## config.mk

```make
export PLATFORM = ihp-sg13g2
export DESIGN_NAME = sram_rmw_ctrl
export DESIGN_NICKNAME = d
export VERILOG_FILES = /design/src/rtl/sram_rmw_ctrl.sv
export SDC_FILE = /design/constraint.sdc
export NUM_CORES = 1
export LEC_CHECK = 0
export BUFFER_PORTS_ARGS = -buffer_cell sg13g2_buf_4
export CORE_AREA = 30 30 117 206
export DETAILED_ROUTE_END_ITERATION = 10
export DIE_AREA = 0 0 147 236
export PLACE_DENSITY = 0.85
export SKIP_LAST_GASP = 1
export SLEW_MARGIN = 10
export SYNTH_ARGS = -nofsm -noshare
export SYNTH_HDL_FRONTEND = slang
export SYNTH_SLANG_ARGS = --single-unit
```

## constraint.sdc

```tcl
create_clock -name clk -period 2.25 [get_ports clk]
set_clock_uncertainty 0.05 [all_clocks]
set_input_delay 0.5625 -clock clk [delete_from_list [all_inputs] [get_ports clk]]
set_output_delay 0.5625 -clock clk [all_outputs]
set_load 0.005 [all_outputs]
```

## src/rtl/sram_rmw_ctrl.sv

```systemverilog
// sram_rmw_ctrl: req/gnt/rvalid data-memory port to a word-only single-port SRAM.
// Byte-masked writes become an internal read-modify-write. Every launch waits
// for SRAM READY.
//
// Ports:
//   clk, rst_n       clock, asynchronous active-low reset
//   req_i, gnt_o     request / combinational grant (accept when both high)
//   addr_i           byte address, bits [1:0] ignored
//   we_i, be_i       write enable, byte enables
//   wdata_i          write data
//   rvalid_o         one-cycle response per accepted request
//   rdata_o          read data (0 for write responses)
//   sram_writen_o    SRAM WRITEn (0 = write)
//   sram_addr_o      SRAM word address
//   sram_wdata_o     SRAM write data
//   sram_rdata_i     SRAM read data, valid the cycle after a read launch
//   sram_ready_i     SRAM READY, gates every launch
module sram_rmw_ctrl #(
    parameter int unsigned ADDR_WIDTH = 11,
    parameter int unsigned DATA_WIDTH = 32
) (
    input  logic                      clk,
    input  logic                      rst_n,
    input  logic                      req_i,
    output logic                      gnt_o,
    input  logic [ADDR_WIDTH+1:0]     addr_i,
    input  logic                      we_i,
    input  logic [DATA_WIDTH/8-1:0]   be_i,
    input  logic [DATA_WIDTH-1:0]     wdata_i,
    output logic                      rvalid_o,
    output logic [DATA_WIDTH-1:0]     rdata_o,
    output logic                      sram_writen_o,
    output logic [ADDR_WIDTH-1:0]     sram_addr_o,
    output logic [DATA_WIDTH-1:0]     sram_wdata_o,
    input  logic [DATA_WIDTH-1:0]     sram_rdata_i,
    input  logic                      sram_ready_i
);

    localparam int unsigned NumBytes = DATA_WIDTH / 8;

    typedef enum logic [1:0] {
        StIdle,
        StResp,
        StRmwMerge,
        StRmwWrite
    } state_e;

    state_e                  state_q, state_d;
    logic [ADDR_WIDTH-1:0]   addr_q, addr_d;
    logic [NumBytes-1:0]     be_q, be_d;
    logic [DATA_WIDTH-1:0]   wdata_q, wdata_d;
    logic [DATA_WIDTH-1:0]   merge_q, merge_d;
    logic                    resp_wr_q, resp_wr_d;

    // Word addressing drops the byte offset.
    logic unused_addr_bits;
    assign unused_addr_bits = ^addr_i[1:0];

    always_comb begin
        state_d       = state_q;
        addr_d        = addr_q;
        be_d          = be_q;
        wdata_d       = wdata_q;
        merge_d       = merge_q;
        resp_wr_d     = resp_wr_q;
        sram_writen_o = 1'b1;
        sram_addr_o   = addr_q;
        sram_wdata_o  = '0;
        rvalid_o      = 1'b0;
        rdata_o       = '0;

        // rst_n in the grant keeps the port quiet while reset is held.
        gnt_o = rst_n & req_i & sram_ready_i &
                ((state_q == StIdle) | (state_q == StResp));

        case (state_q)
            StResp: begin
                rvalid_o = 1'b1;
                if (!resp_wr_q) begin
                    rdata_o = sram_rdata_i;
                end
                state_d = StIdle;
            end
            StRmwMerge: begin
                // Old word arrives this cycle from the read launched at accept.
                for (int n = 0; n < NumBytes; n++) begin
                    merge_d[8*n +: 8] = be_q[n] ? wdata_q[8*n +: 8] : sram_rdata_i[8*n +: 8];
                end
                state_d = StRmwWrite;
            end
            StRmwWrite: begin
                if (sram_ready_i) begin
                    sram_writen_o = 1'b0;
                    sram_wdata_o  = merge_q;
                    state_d       = StResp;
                end
            end
            default: ;
        endcase

        // Grant is only possible in IDLE/RESP, so it never overlaps an RMW write.
        if (gnt_o) begin
            sram_addr_o = addr_i[ADDR_WIDTH+1:2];
            addr_d      = addr_i[ADDR_WIDTH+1:2];
            resp_wr_d   = we_i;
            state_d     = StResp;
            if (we_i) begin
                if (be_i == '1) begin
                    sram_writen_o = 1'b0;
                    sram_wdata_o  = wdata_i;
                end else if (be_i != '0) begin
                    // Partial write: this cycle's access reads the old word.
                    be_d    = be_i;
                    wdata_d = wdata_i;
                    state_d = StRmwMerge;
                end
            end
        end
    end

    always_ff @(posedge clk or negedge rst_n) begin
        if (!rst_n) begin
            state_q   <= StIdle;
            addr_q    <= '0;
            be_q      <= '0;
            wdata_q   <= '0;
            merge_q   <= '0;
            resp_wr_q <= 1'b0;
        end else begin
            state_q   <= state_d;
            addr_q    <= addr_d;
            be_q      <= be_d;
            wdata_q   <= wdata_d;
            merge_q   <= merge_d;
            resp_wr_q <= resp_wr_d;
        end
    end

endmodule

```

## ihp-sg13g2_excerpts/config.mk

```make
# Some lines of ihp-sg13g2/config.mk
# The design's config.mk overrides what is set with ?=.
export DONT_USE_CELLS += \
sg13g2_lgcp_1 \
sg13g2_sighold \
sg13g2_slgcp_1 \
sg13g2_dfrbp_2
export MIN_ROUTING_LAYER    ?= Metal2
export MAX_ROUTING_LAYER    ?= Metal5
```

## ihp-sg13g2_excerpts/tech.lef

```lef
# Some lines of ihp-sg13g2/lef/sg13g2_tech.lef
LAYER Metal1
  TYPE ROUTING ;
  DIRECTION HORIZONTAL ;
  PITCH 0.42 ;
  WIDTH 0.16 ;
END Metal1
LAYER Metal2
  TYPE ROUTING ;
  DIRECTION VERTICAL ;
  PITCH 0.48 ;
  WIDTH 0.20 ;
END Metal2
LAYER Metal3
  TYPE ROUTING ;
  DIRECTION HORIZONTAL ;
  PITCH 0.42 ;
  WIDTH 0.20 ;
END Metal3
LAYER Metal4
  TYPE ROUTING ;
  DIRECTION VERTICAL ;
  PITCH 0.48 ;
  WIDTH 0.20 ;
END Metal4
LAYER Metal5
  TYPE ROUTING ;
  DIRECTION HORIZONTAL ;
  PITCH 0.42 ;
  WIDTH 0.20 ;
END Metal5
# Some lines of ihp-sg13g2/lef/sg13g2_stdcell.lef
SITE CoreSite
  CLASS CORE ;
  SIZE 0.48 BY 3.78 ;
END CoreSite
```

## ihp-sg13g2_excerpts/setRC.tcl

```tcl
# Some lines of ihp-sg13g2/setRC.tcl
# Resistance in kohm and capacitance in pF, per um of wire. Final timing uses extracted values instead.
set_layer_rc -layer Metal2 -resistance 2.53519E-03 -capacitance 1.69121E-04
set_layer_rc -layer Metal3 -resistance 1.54329E-03 -capacitance 1.82832E-04
set_layer_rc -layer Metal4 -resistance 6.31424E-04 -capacitance 1.66454E-04
set_layer_rc -layer Metal5 -resistance 6.84051E-04 -capacitance 8.57431E-05
set_wire_rc -signal -resistance 2.07259E-03 -capacitance 1.73072E-04
set_wire_rc -clock -resistance 2.48603E-03 -capacitance 1.44812E-04
```

## ihp-sg13g2_excerpts/cells.lib

```liberty
/* Parts of the Liberty data used for synthesis and timing (excerpt, values as in the source). It
   holds, for a selection of cell families, the type with the most total area after synthesis of the
   first run. Some cells of the worst setup path after layout of the first run are included. Delay
   tables are given for some arcs of that path. The other tables are samples, cut to their first
   index points. Everything else is left out. */
/* ihp-sg13g2/lib/sg13g2_stdcell_typ_1p20V_25C.lib */
library (sg13g2_stdcell_typ_1p20V_25C) {
  delay_model : table_lookup;
  capacitive_load_unit (1,pf);
  leakage_power_unit : "1pW";
  time_unit : "1ns";
  voltage_unit : "1V";
  input_threshold_pct_fall : 50;
  input_threshold_pct_rise : 50;
  nom_temperature : 25;
  nom_voltage : 1.2;
  output_threshold_pct_fall : 50;
  output_threshold_pct_rise : 50;
  slew_lower_threshold_pct_fall : 20;
  slew_lower_threshold_pct_rise : 20;
  slew_upper_threshold_pct_fall : 80;
  slew_upper_threshold_pct_rise : 80;
  operating_conditions (sg13g2_stdcell_typ_1p20V_25C) {
    process : 1;
    temperature : 25;
    voltage : 1.2;
  }
  power_lut_template (POWER_7x7ds1) {
    variable_1 : input_transition_time;
    variable_2 : total_output_net_capacitance;
  }
  lu_table_template (TIMING_DELAY_7x7ds1) {
    variable_1 : input_net_transition;
    variable_2 : total_output_net_capacitance;
  }
  power_lut_template (passive_POWER_7x1ds1) {
    variable_1 : input_transition_time;
  }
  cell (sg13g2_a21oi_1) {
    area : 9.072;
    cell_leakage_power : 114.477;
    pin (Y) {
      direction : "output";
      function : "!((A1*A2)+B1)";
      max_capacitance : 0.3;
    }
    pin (A1) {
      direction : "input";
      capacitance : 0.00301392;
    }
    pin (A2) {
      direction : "input";
      capacitance : 0.00304949;
    }
    pin (B1) {
      direction : "input";
      capacitance : 0.00287829;
    }
  }
  cell (sg13g2_and2_1) {
    area : 9.072;
    cell_leakage_power : 137.61;
    pin (X) {
      direction : "output";
      function : "(A*B)";
      max_capacitance : 0.3;
    }
    pin (A) {
      direction : "input";
      capacitance : 0.00254256;
    }
    pin (B) {
      direction : "input";
      capacitance : 0.00253612;
    }
  }
  cell (sg13g2_buf_2) {
    area : 9.072;
    pin (X) {
      direction : "output";
      function : "A";
      max_capacitance : 0.6;
      timing () {
        related_pin : "A";
        timing_sense : positive_unate;
        timing_type : combinational;
        cell_rise (TIMING_DELAY_7x7ds1) {
          index_1 ("0.0186, 0.0966, 0.174, 0.3294, 0.6408, 1.263, 2.5074");
          index_2 ("0.001, 0.0468, 0.078, 0.1296, 0.216, 0.36, 0.6");
          values ( \
            "0.0560683, 0.126202, 0.169967, 0.241918, 0.362315, 0.562233, 0.895548", \
            "0.0935084, 0.164723, 0.20844, 0.280341, 0.400506, 0.601202, 0.934418", \
            "0.117733, 0.190429, 0.234213, 0.306203, 0.42641, 0.626761, 0.960431", \
            "0.152792, 0.229717, 0.272788, 0.344359, 0.46425, 0.664215, 0.997503", \
            "0.200937, 0.287749, 0.330368, 0.401223, 0.520785, 0.719891, 1.05289", \
            "0.26609, 0.368462, 0.411913, 0.48229, 0.601108, 0.800279, 1.13212", \
            "0.354724, 0.48041, 0.528316, 0.600564, 0.719995, 0.917843, 1.24889" \
          );
        }
      }
    }
    pin (A) {
      direction : "input";
      capacitance : 0.00261926;
    }
  }
  cell (sg13g2_dfrbpq_1) {
    area : 48.9888;
    cell_leakage_power : 510.516;
    pin (Q) {
      direction : "output";
      function : "IQ";
      max_capacitance : 0.3;
    }
    pin (CLK) {
      direction : "input";
      capacitance : 0.00276968;
      internal_power () {
        rise_power (passive_POWER_7x1ds1) {
          index_1 ("0.0186, 0.0966");
          values ( \
            "0.0110468, 0.0106605" \
          );
        }
      }
    }
    pin (D) {
      direction : "input";
      capacitance : 0.00141962;
    }
    pin (RESET_B) {
      direction : "input";
      capacitance : 0.00508666;
    }
    ff (IQ,IQN) {
      clear : "RESET_B'";
      clocked_on : "CLK";
      next_state : "D";
    }
  }
  cell (sg13g2_mux2_1) {
    area : 18.144;
    cell_leakage_power : 246.339;
    pin (X) {
      direction : "output";
      function : "(!S*A0)+(S*A1)";
      max_capacitance : 0.3;
      internal_power () {
        related_pin : "S";
        rise_power (POWER_7x7ds1) {
          index_1 ("0.0186, 0.0966, 0.174");
          index_2 ("0.001, 0.0234, 0.039");
          values ( \
            "0.00907677, 0.00945737, 0.00948487", \
            "0.00898543, 0.00934673, 0.00940513", \
            "0.00895423, 0.00924473, 0.00930633" \
          );
        }
      }
    }
    pin (A0) {
      direction : "input";
      capacitance : 0.00278055;
    }
    pin (A1) {
      direction : "input";
      capacitance : 0.00288461;
    }
    pin (S) {
      direction : "input";
      capacitance : 0.00505031;
    }
  }
  cell (sg13g2_nor2b_1) {
    area : 9.072;
    cell_leakage_power : 130.258;
    pin (Y) {
      direction : "output";
      function : "!(A+!B_N)";
      max_capacitance : 0.3;
    }
    pin (A) {
      direction : "input";
      capacitance : 0.00292348;
    }
    pin (B_N) {
      direction : "input";
      capacitance : 0.00226593;
    }
  }
  cell (sg13g2_nor4_2) {
    area : 21.7728;
    pin (Y) {
      direction : "output";
      function : "!(A+B+C+D)";
      max_capacitance : 0.6;
      timing () {
        related_pin : "D";
        timing_sense : negative_unate;
        timing_type : combinational;
        cell_rise (TIMING_DELAY_7x7ds1) {
          index_1 ("0.0186, 0.0966, 0.174, 0.3294, 0.6408, 1.263, 2.5074");
          index_2 ("0.001, 0.0468, 0.078, 0.1296, 0.216, 0.36, 0.6");
          values ( \
            "0.0622659, 0.339914, 0.524625, 0.829638, 1.33947, 2.18925, 3.60652", \
            "0.0865372, 0.365531, 0.550956, 0.856861, 1.36738, 2.21835, 3.6346", \
            "0.10441, 0.392836, 0.578081, 0.88404, 1.39485, 2.24543, 3.66182", \
            "0.129409, 0.45039, 0.636735, 0.941819, 1.453, 2.30386, 3.72115", \
            "0.166101, 0.55329, 0.753328, 1.06395, 1.57442, 2.42375, 3.84058", \
            "0.220015, 0.705173, 0.942359, 1.28658, 1.81679, 2.66525, 4.07752", \
            "0.301002, 0.919793, 1.21571, 1.63282, 2.23821, 3.14494, 4.57077" \
          );
        }
      }
    }
    pin (A) {
      direction : "input";
      capacitance : 0.00575888;
    }
    pin (B) {
      direction : "input";
      capacitance : 0.00571716;
    }
    pin (C) {
      direction : "input";
      capacitance : 0.00567206;
    }
    pin (D) {
      direction : "input";
      capacitance : 0.00553397;
    }
  }
}
```

Use of the excerpt's cells after synthesis of the first run:

Cells by type
* dfrbpq_1: count 82, area 4017.1 sq um
* mux2_1: count 46, area 834.6 sq um
* a21oi_1: count 64, area 580.6 sq um
* nor2b_1: count 34, area 308.4 sq um
* and2_1: count 32, area 290.3 sq um
* nor4_2: count 1, area 21.8 sq um
* buf_2: count 2, area 18.1 sq um
* types not in the excerpt (15): count 143, area 1299.7 sq um
* all cells: count 404, area 7370.7 sq um

Slew, load and delay along the final worst setup path of the first run:

With extracted wires. A load is pins plus wire; the timer also models wire resistance, so a delay can differ from the table's value at that load.

* kind: input-to-output
* arrival at the input port: 0.5625 ns

Arc by arc
* buf_4: timing arc A->X, edges rise->rise, input wire delay 0.0002 ns, slew at the input 0.0004 ns, load capacitance 0.0195 pF, arc delay 0.0760 ns
* nand4_1: timing arc D->Y, edges rise->fall, input wire delay 0.0002 ns, slew at the input 0.0348 ns, load capacitance 0.0102 pF, arc delay 0.1618 ns
* nor4_2: timing arc D->Y, edges fall->rise, input wire delay 0.0001 ns, slew at the input 0.1430 ns, load capacitance 0.0085 pF, arc delay 0.1436 ns
* buf_2: timing arc A->X, edges rise->rise, input wire delay 0.0001 ns, slew at the input 0.1422 ns, load capacitance 0.0348 pF, arc delay 0.1606 ns
* buf_1: timing arc A->X, edges rise->rise, input wire delay 0.0008 ns, slew at the input 0.0821 ns, load capacitance 0.0377 pF, arc delay 0.1825 ns
* a22oi_1: timing arc B1->Y, edges rise->fall, input wire delay 0.0006 ns, slew at the input 0.1589 ns, load capacitance 0.0048 pF, arc delay 0.0974 ns
* inv_1: timing arc A->Y, edges fall->rise, input wire delay 0.0000 ns, slew at the input 0.0690 ns, load capacitance 0.0042 pF, arc delay 0.0445 ns
* buf_4: timing arc A->X, edges rise->rise, input wire delay 0.0000 ns, slew at the input 0.0346 ns, load capacitance 0.0123 pF, arc delay 0.0886 ns

* arrival time: 1.5199 ns
* required time: 1.6375 ns
* slack: 0.1176 ns

==> results of run 1 <==
## power groups by stage
stage	Sequential, mW	Clock, mW	Combinational [mW]
2_1_floorplan	3.04	0	0.791
3_3_place_gp	3.12	0	1.35
3_5_place_dp	3.13	0	1.41
4_1_cts	3.13	1.57	1.42
5_1_grt	3.18	1.63	1.55
6_report	3.13	1.55	1.41
## through the flow
| stage | TNS (ps) | cells | hold WS [ps] | setup slack (ps) |
|---|---|---|---|---|
| 6_report | 0 | 619 | 241.8 | 117.6 |
| 5_1_grt | -0.5720 | 619 | 260.4 | -0.5720 |
| 4_1_cts | 0 | 619 | 247.2 | 100.0 |
| 2_1_floorplan | 0 | 404 | 212.6 | 366.4 |
| 3_5_place_dp | 0 | 588 | 238.5 | 103.7 |
| 3_3_place_gp | 0 | 588 | 224.2 | 130.4 |
## cell type report
type                            count  area, um2  share of cell area
Inverter                           35      190.5             0.01798
Multi-Input combinational cell    257       2780              0.2624
Clock inverter                     14      76.20            0.007193
Sequential cell                    82       4017              0.3792
Clock buffer                       17      749.3             0.07073
Timing Repair Buffer              214       2781              0.2625
## cells in the mapped netlist
cell | number | area [um2]
dfrbpq_1 | 82 | 4017
o21ai_1 | 1 | 9.072
nand4_1 | 1 | 10.89
nor4_2 | 1 | 21.77
a21o_1 | 2 | 25.40
or2_1 | 1 | 9.072
nand2_1 | 3 | 21.77
buf_8 | 10 | 235.9
a21oi_1 | 64 | 580.6
inv_1 | 35 | 190.5
a22oi_1 | 32 | 347.2
nand2b_1 | 1 | 9.072
nand3_1 | 1 | 9.072
nor2b_1 | 34 | 308.4
or4_2 | 1 | 16.33
and2_1 | 32 | 290.3
mux2_2 | 1 | 19.96
nor2_1 | 35 | 254.0
buf_1 | 18 | 130.6
mux2_1 | 46 | 834.6
nor2_2 | 1 | 10.89
buf_2 | 2 | 18.14
## sequential cells by signal (all words and copies together) (netlist names)
register and flops:
merge_q 32, state_q 2, wdata_q 32, resp_wr_q 1, be_q 4, addr_q 11
## cells in the final DEF (no fill, tap or decap)
| cell | count |
|---|---|
| nor2_2 | 1 |
| inv_1 | 49 |
| nor2_1 | 35 |
| and2_1 | 32 |
| nand2_1 | 3 |
| nand2b_1 | 1 |
| or4_2 | 1 |
| a21o_1 | 2 |
| nand4_1 | 1 |
| o21ai_1 | 1 |
| buf_16 | 16 |
| mux2_2 | 1 |
| nor4_2 | 1 |
| nand3_1 | 1 |
| buf_4 | 162 |
| or2_1 | 1 |
| buf_2 | 11 |
| dfrbpq_1 | 82 |
| buf_1 | 39 |
| nor2b_1 | 34 |
| buf_8 | 3 |
| a22oi_1 | 32 |
| a21oi_1 | 64 |
| mux2_1 | 46 |
## worst reg2reg max path, stage delays in order (launching register included)
cell and delay (ps):
dfrbpq_1 200, nand2b_1 120, or2_1 230, nor2_2 210
buf_8 140, buf_2 150, mux2_1 190
## worst min-delay path by stage
stage / endpoint / from / slack (ps) / depth (start not counted)
floorplan: resp_wr_q / resp_wr_q / 210 / 2
global placement: resp_wr_q / resp_wr_q / 220 / 2
detailed placement: resp_wr_q / resp_wr_q / 240 / 2
CTS: resp_wr_q / resp_wr_q / 250 / 2
global route: resp_wr_q / resp_wr_q / 260 / 2
finish: resp_wr_q / resp_wr_q / 240 / 2
## cell families (layout without fill, tap and decap cells)
logic type      Yosys count  after routing
compound gates           99             99
flops                    82             82
buf+inv                  65            280
mux                      47             47
simple gates            111            111
## per-layer routing
layer   part of all wire  vias to the layer above  GRT usage  wire length [um]
Metal5                 0                        -          0                 0
Metal4             0.013                        0          0               246
Metal3              0.57                       55     0.1487             10930
Metal2              0.42                     1659     0.1529              7938
Metal1                 -                     1847          -                 -
==> impl_metrics.env, run 1 <==
export IMPL_status="finished, violations left"
export IMPL_violations="max-fanout violations"
export IMPL_syn2layout_area_growth_pct=43.71
export IMPL_syn_mean_instance_area_um2=18.25
export IMPL_grt_max_degree=17
export IMPL_wire_per_inst_um=30.89
export IMPL_worstSkewPairLatency_ps=290
export IMPL_tightest_slew_ps=322.8
export IMPL_n_antenna_cell=0
export IMPL_cts_tree="done"
export IMPL_p_seq_frac=0.514
export IMPL_r2r_end="wdata_q[20]"
export IMPL_power_leakage_nw=383.7
export IMPL_crit_family="buffers and inverters"
export IMPL_drv_cap=0
export IMPL_drv_slew=0
export IMPL_endpoint_kind="output pin"
export IMPL_synthSimpleGateAreaFrac=0.1305
export IMPL_maxSlewHeadroom=0.8713
export IMPL_synth_net_count=490
export IMPL_switching_share=0.2211
export IMPL_critPathRequiredTime_ps=1640
export IMPL_synthXorXnorAreaFrac=0
export IMPL_fin_nets=693
export IMPL_finalSetupViolCount=0
export IMPL_total_power_mw=6.087
export IMPL_fin_crit_sh=0.9477
export IMPL_synth_cell_type_count=22
export IMPL_cellPowerDensity_nw_per_um2=574.5
export IMPL_clk_path_buf_depth=2
export IMPL_grt_util_all_layers=0.07555
export IMPL_ff2ff_setup_slack_ps=830
export IMPL_drt_wl_total_um=19120
export IMPL_dp_hpwl_um=16180
export IMPL_grt_pass1_wl_um=27880
export IMPL_path_cells="buf_4 -> nand4_1 -> nor4_2 -> buf_2 -> buf_1 -> a22oi_1 -> inv_1 -> buf_4"
export IMPL_fin_area_um2=10590
export IMPL_drv_fanout=1
export IMPL_num_rows=46
export IMPL_synthesis_area_um2=7372
export IMPL_num_vias=3561
export IMPL_drive_gt1_frac=0.3166
export IMPL_vias_per_cell=5.753
export IMPL_portBuffers=161
export IMPL_post_cts_setup_buffers=0
export IMPL_fillerInstances=648
export IMPL_ir_drop_mv=3.742
export IMPL_place_gp_congestion=0.6147
export IMPL_antenna_found_initial=0
export IMPL_firstDrtPassIters=4
export IMPL_start_kind="primary input"
export IMPL_cts_resized=0
export IMPL_numCtsBuffers=17
export IMPL_critPathMaxFanout=8
export IMPL_fp_dieArea_um2=34690
export IMPL_coreArea_um2=15020
export IMPL_yosysWarnings=1
export IMPL_r2r_start="state_q[1]"
export IMPL_cts_max_level=4
export IMPL_worst_path_stages=8
export IMPL_cts_hold_buffers_added=0
export IMPL_finalCriticalPeriod_ps=2132
export IMPL_cp_common_cell="buf_4"
export IMPL_tapCellCount=0
export IMPL_path_buf_inv=5
export IMPL_overflow=0
export IMPL_post_route_util=0.7052
export IMPL_p_int_mw=4.740
export IMPL_die_x_um=147
export IMPL_switchingPower_mw=1.346
export IMPL_hold_violations=0
export IMPL_placed_area_um2=9767
export IMPL_synth_compound_area_frac=0.1305
export IMPL_rsz0062_at_grt="true"
export IMPL_cts_root_buf="buf_8"
export IMPL_cts_sinks=82
export IMPL_yosysSeqAreaShare=0.5450
export IMPL_rr_worst_depth=6
export IMPL_crit_end="sram_wdata_o[11]"
export IMPL_final_antenna_net_count=0
export IMPL_pwr_share_clk=0.255
export IMPL_cp_data_arrival_time_ps=1520
export IMPL_cpPeakStageDelay_ps=180
export IMPL_comb_power_share=0.232
export IMPL_synth_comb_area_leader="compound AO/OA/AOI/OAI gates"
export IMPL_drtIter0Drc=198
export IMPL_startpoint="be_i[1]"
export IMPL_cts_clk_slew_worst_paths_ps=30
export IMPL_ys_ff_latch=82
export IMPL_fp_dieH_um=236
export IMPL_cpMaxStageDelayCell="buf_1"
export IMPL_synthMuxAreaShare=0.1159
export IMPL_crit_type="in -> out"
export IMPL_timing_fmax_mhz=469.0
export IMPL_drc=0
export IMPL_io_pins=164
export IMPL_initial_core_util=0.4907
export IMPL_grt_pass1_vias=3743
export IMPL_postSynthCellCount=404
export IMPL_hp_class="reg -> reg"
No activity file was read; power rests on OpenSTA's default activity.
==> inputs of run 2 (changes only) <==
--- a/config.mk
+++ b/config.mk
@@ -9,7 +9,7 @@
 export CORE_AREA = 30 30 117 206
 export DETAILED_ROUTE_END_ITERATION = 10
 export DIE_AREA = 0 0 147 236
-export PLACE_DENSITY = 0.85
+export PLACE_DENSITY = 0.8
 export SKIP_LAST_GASP = 1
 export SLEW_MARGIN = 10
 export SYNTH_ARGS = -nofsm -noshare
==> impl_metrics.env, run 2 (same netlist as run 1, synthesis figures left out) <==
export IMPL_numCtsBuffers=17
export IMPL_tightest_slew_ps=249.4
export IMPL_cts_sinks=82
export IMPL_fin_area_um2=10620
export IMPL_layout_setup_ws_ps=144.7
export IMPL_layout_commonest_cell="buf_4"
export IMPL_io_pins=164
export IMPL_total_power_mw=6.085
export IMPL_maxSlewHeadroom=0.9005
export IMPL_rsz0062_at_grt="false"
export IMPL_ir_drop_mv=6.123
export IMPL_coreArea_um2=15020
export IMPL_portBuffers=161
export IMPL_holdWs_ps=234.2
export IMPL_drtIter0Drc=152
export IMPL_cts_clk_slew_worst_paths_ps=30
export IMPL_worstSkewPairLatency_ps=290
export IMPL_vias_per_cell=5.651
export IMPL_placed_area_um2=9789
export IMPL_start_kind="primary input"
export IMPL_die_x_um=147
export IMPL_fin_tns_setup_ps=0
export IMPL_final_antenna_net_count=0
export IMPL_path_buf_inv=5
export IMPL_hp_class="reg -> reg"
export IMPL_final_cell_mix="162 x buf_4, 82 x dfrbpq_1, 64 x a21oi_1, 49 x inv_1, 46 x mux2_1"
export IMPL_finalCriticalPeriod_ps=2105
export IMPL_antenna_found_initial=0
export IMPL_fillerInstances=674
export IMPL_endpoint_kind="output pin"
export IMPL_grt_max_degree=17
export IMPL_fin_nets=693
export IMPL_cts_tree="done"
export IMPL_crit_type="in -> out"
export IMPL_power_leakage_nw=380.1
export IMPL_critPathMaxFanout=8
export IMPL_cts_root_buf="buf_8"
export IMPL_hold_violations=0
export IMPL_reg_top3="merge_q x32, wdata_q x32, addr_q x11"
export IMPL_num_rows=46
export IMPL_critPathRequiredTime_ps=1640
export IMPL_cts_hold_buffers_added=0
export IMPL_status="finished, violations left"
export IMPL_fp_dieH_um=236
export IMPL_syn2layout_area_growth_pct=44.01
export IMPL_cpMaxStageDelayCell="nand4_1"
export IMPL_path_cells="buf_4 -> nand4_1 -> nor4_2 -> buf_8 -> buf_2 -> a22oi_1 -> inv_1 -> buf_4"
export IMPL_num_vias=3498
export IMPL_drv_slew=0
export IMPL_tapCellCount=0
export IMPL_cp_data_arrival_time_ps=1490
export IMPL_firstDrtPassIters=4
export IMPL_overflow=0
export IMPL_fin_crit_sh=0.9357
export IMPL_cts_max_level=4
export IMPL_drc=0
export IMPL_fp_dieArea_um2=34690
export IMPL_drt_wl_total_um=19020
export IMPL_post_route_util=0.7066
export IMPL_violations="max-fanout violations"
export IMPL_wire_per_inst_um=30.73
export IMPL_clk_path_buf_depth=2
export IMPL_timing_fmax_mhz=475.0
export IMPL_cp_common_cell="buf_4"
export IMPL_grt_util_all_layers=0.07641
export IMPL_crit_family="buffers and inverters"
export IMPL_place_gp_congestion=0.6047
export IMPL_fin_cells=619
export IMPL_finalSetupViolCount=0
export IMPL_cellPowerDensity_nw_per_um2=573.2
export IMPL_grt_pass1_vias=3825
export IMPL_drv_cap=0
export IMPL_initial_core_util=0.4907
export IMPL_dp_hpwl_um=15850
export IMPL_post_cts_setup_buffers=0
export IMPL_drv_fanout=1
export IMPL_pre_cts_slack_ps=96.95
export IMPL_cts_resized=0
export IMPL_drive_gt1_frac=0.3102
export IMPL_grt_pass1_wl_um=28470
export IMPL_cpPeakStageDelay_ps=190
export IMPL_dp_cells=588
export IMPL_n_antenna_cell=0
==> run 2: power by group <==
| part | internal [mW] | switching [mW] |
|---|---|---|
| sequential | 2.89 | 0.236 |
| combinational | 0.764 | 0.639 |
| clock | 1.08 | 0.472 |
==> run 2: worst register-to-register path: cells and delay by family, from the launching register on <==
family | cells | stage delay, ps
flops | 1 | 210
buf+inv | 1 | 220
mux | 1 | 200
simple gates | 3 | 580
==> run 2: cell type report <==
type,instances,area [um2],area share
clock buffer,17,749.3,0.07059
timing repair buffer,214,2803,0.2641
multi-input combinational,257,2780,0.2618
clock inverter,14,76.20,0.007178
sequential,82,4017,0.3784
inverter,35,190.5,0.01795
==> run 2: path summary, 6_finish.rpt <==
kind / start / to / slack (ps) / cells past startpoint
hold reg to reg: resp_wr_q / resp_wr_q / 230 / 2
max in group asynchronous: rst_n / merge_q[19] / 1000 / 4
setup reg to reg: state_q[1] / wdata_q[1] / 870 / 5
min in group asynchronous: rst_n / addr_q[2] / 430 / 1
hold / removal: resp_wr_q / resp_wr_q / 230 / 2
setup / recovery: be_i[1] / sram_wdata_o[28] / 140 / 8
==> run 2: metal layers <==
metal | up-vias | wire (um) | GRT usage
Metal3 | 38 | 10590 | 0.1463
Metal2 | 1611 | 8174 | 0.1598
Metal4 | 2 | 233 | 0
Metal1 | 1847 | - | -
Metal5 | - | 18 | 0
==> inputs of run 3 (changes only) <==
--- a/config.mk
+++ b/config.mk
@@ -9,6 +9,7 @@
 export CORE_AREA = 30 30 117 206
 export DETAILED_ROUTE_END_ITERATION = 10
 export DIE_AREA = 0 0 147 236
+export MAX_ROUTING_LAYER = Metal4
 export PLACE_DENSITY = 0.8
 export SKIP_LAST_GASP = 1
 export SLEW_MARGIN = 10
==> impl_metrics.env, run 3 (same netlist as run 1, synthesis figures left out) <==
export IMPL_status="finished, violations left"
export IMPL_violations="max-fanout violations"
export IMPL_wl_metal4_um=196
export IMPL_rr_worst_depth=6
export IMPL_rsz0062_at_grt="false"
export IMPL_metal2_usage=0.1608
export IMPL_critPathRequiredTime_ps=1640
export IMPL_post_cts_setup_buffers=0
export IMPL_cp_common_cell="buf_4"
export IMPL_use_metal3=0.1457
export IMPL_drt_wl_total_um=19090
export IMPL_grt_pass1_vias=3855
export IMPL_worstSkewPairLatency_ps=290
export IMPL_fp_dieArea_um2=34690
export IMPL_cts_hold_buffers_added=0
export IMPL_fin_tns_setup_ps=0
export IMPL_num_vias=3516
export IMPL_grt_max_degree=17
export IMPL_fillerInstances=674
export IMPL_cts_clk_slew_worst_paths_ps=30
export IMPL_hp_class="reg -> reg"
export IMPL_r2r_start="state_q[1]"
export IMPL_cellPowerDensity_nw_per_um2=573.2
export IMPL_wl_metal2_um=8319
export IMPL_fin_area_um2=10620
export IMPL_clk_path_buf_depth=2
export IMPL_drv_slew=0
export IMPL_cts_max_level=4
export IMPL_cpMaxStageDelayCell="nand4_1"
export IMPL_io_pins=164
export IMPL_tightest_slew_ps=250.5
export IMPL_fp_dieH_um=236
export IMPL_n_antenna_cell=0
export IMPL_cp_data_arrival_time_ps=1500
export IMPL_drive_gt1_frac=0.3102
export IMPL_fin_nets=693
export IMPL_overflow=0
export IMPL_grt_busiest_layer="Metal2"
export IMPL_antenna_found_initial=0
export IMPL_post_route_util=0.7066
export IMPL_portBuffers=161
export IMPL_total_power_mw=6.085
export IMPL_numCtsBuffers=17
export IMPL_drv_cap=0
export IMPL_cts_tree="done"
export IMPL_power_leakage_nw=380.1
export IMPL_fin_crit_sh=0.9403
export IMPL_cpPeakStageDelay_ps=190
export IMPL_firstDrtPassIters=4
export IMPL_drc=0
export IMPL_wl_metal3_um=10570
export IMPL_crit_end="sram_wdata_o[28]"
export IMPL_path_cells="buf_4 -> nand4_1 -> nor4_2 -> buf_8 -> buf_2 -> a22oi_1 -> inv_1 -> buf_4"
export IMPL_die_x_um=147
export IMPL_coreArea_um2=15020
export IMPL_reg_top3="merge_q x32, wdata_q x32, addr_q x11"
export IMPL_start_kind="primary input"
export IMPL_cts_sinks=82
export IMPL_r2r_end="wdata_q[20]"
export IMPL_cts_root_buf="buf_8"
export IMPL_drv_fanout=1
export IMPL_grt_util_all_layers=0.1062
export IMPL_placed_area_um2=9789
export IMPL_timing_fmax_mhz=472.7
export IMPL_syn2layout_area_growth_pct=44.01
export IMPL_num_rows=46
export IMPL_hold_violations=0
export IMPL_crit_type="in -> out"
export IMPL_ir_drop_mv=6.133
export IMPL_metal4_usage=0
export IMPL_cts_resized=0
export IMPL_finalCriticalPeriod_ps=2116
export IMPL_hold_start="resp_wr_q"
export IMPL_final_cell_mix="162 x buf_4, 82 x dfrbpq_1, 64 x a21oi_1, 49 x inv_1, 46 x mux2_1"
export IMPL_dp_hpwl_um=15850
export IMPL_endpoint_kind="output pin"
export IMPL_finalSetupViolCount=0
export IMPL_layout_commonest_cell="buf_4"
export IMPL_tapCellCount=0
export IMPL_initial_core_util=0.4907
export IMPL_maxSlewHeadroom=0.9001
export IMPL_drtIter0Drc=158
export IMPL_ff2ff_setup_slack_ps=860
export IMPL_wire_per_inst_um=30.84
export IMPL_grt_pass1_wl_um=28570
export IMPL_startpoint="be_i[1]"
export IMPL_final_antenna_net_count=0
export IMPL_place_gp_congestion=0.7641
export IMPL_critPathMaxFanout=8
export IMPL_vias_per_cell=5.680
[run 3: layout make-up]
type / instances / area, um2 / share of cell area
inverter: 35 / 190.5 / 0.01795
sequential: 82 / 4017 / 0.3784
timing repair buffer: 214 / 2803 / 0.2641
clock inverter: 14 / 76.20 / 0.007178
clock buffer: 17 / 749.3 / 0.07059
multi-input combinational: 257 / 2780 / 0.2618
[run 3: stage by stage]
stage          instances  hold WS (ps)  setup WS (ps)
2_1_floorplan        404         212.6          366.4
3_3_place_gp         588         226.1          124.5
3_5_place_dp         588         231.2          96.95
4_1_cts              619         239.8          97.28
5_1_grt              619         246.8          59.00
6_report             619         235.1          134.3
[run 3: worst min path at each step]
stage | to | slack, ps | depth (start not counted)
final | resp_wr_q | 240 | 2
after global routing | resp_wr_q | 250 | 2
after CTS | resp_wr_q | 240 | 2
after detailed placement | resp_wr_q | 230 | 2
after global placement | resp_wr_q | 230 | 2
after floorplan | resp_wr_q | 210 | 2
[run 3: worst max-delay path: cells and delay by family]
kind	cells	cell delay, ps
buffers and inverters	5	500
AND/OR/NAND/NOR	2	350
AO/OA/AOI/OAI	1	90
[run 3: routing by layer]
layer / vias up / part of all wire
Metal1: 1850 / -
Metal2: 1627 / 0.44
Metal3: 39 / 0.55
Metal4: 0 / 0.010
Metal5: - / 0
[run 3: where the power goes]
group	internal, mW	total, mW	switching [mW]
registers	2.89	3.13	0.236
clock network	1.08	1.55	0.472
logic	0.764	1.40	0.640
total	4.74	6.09	1.35
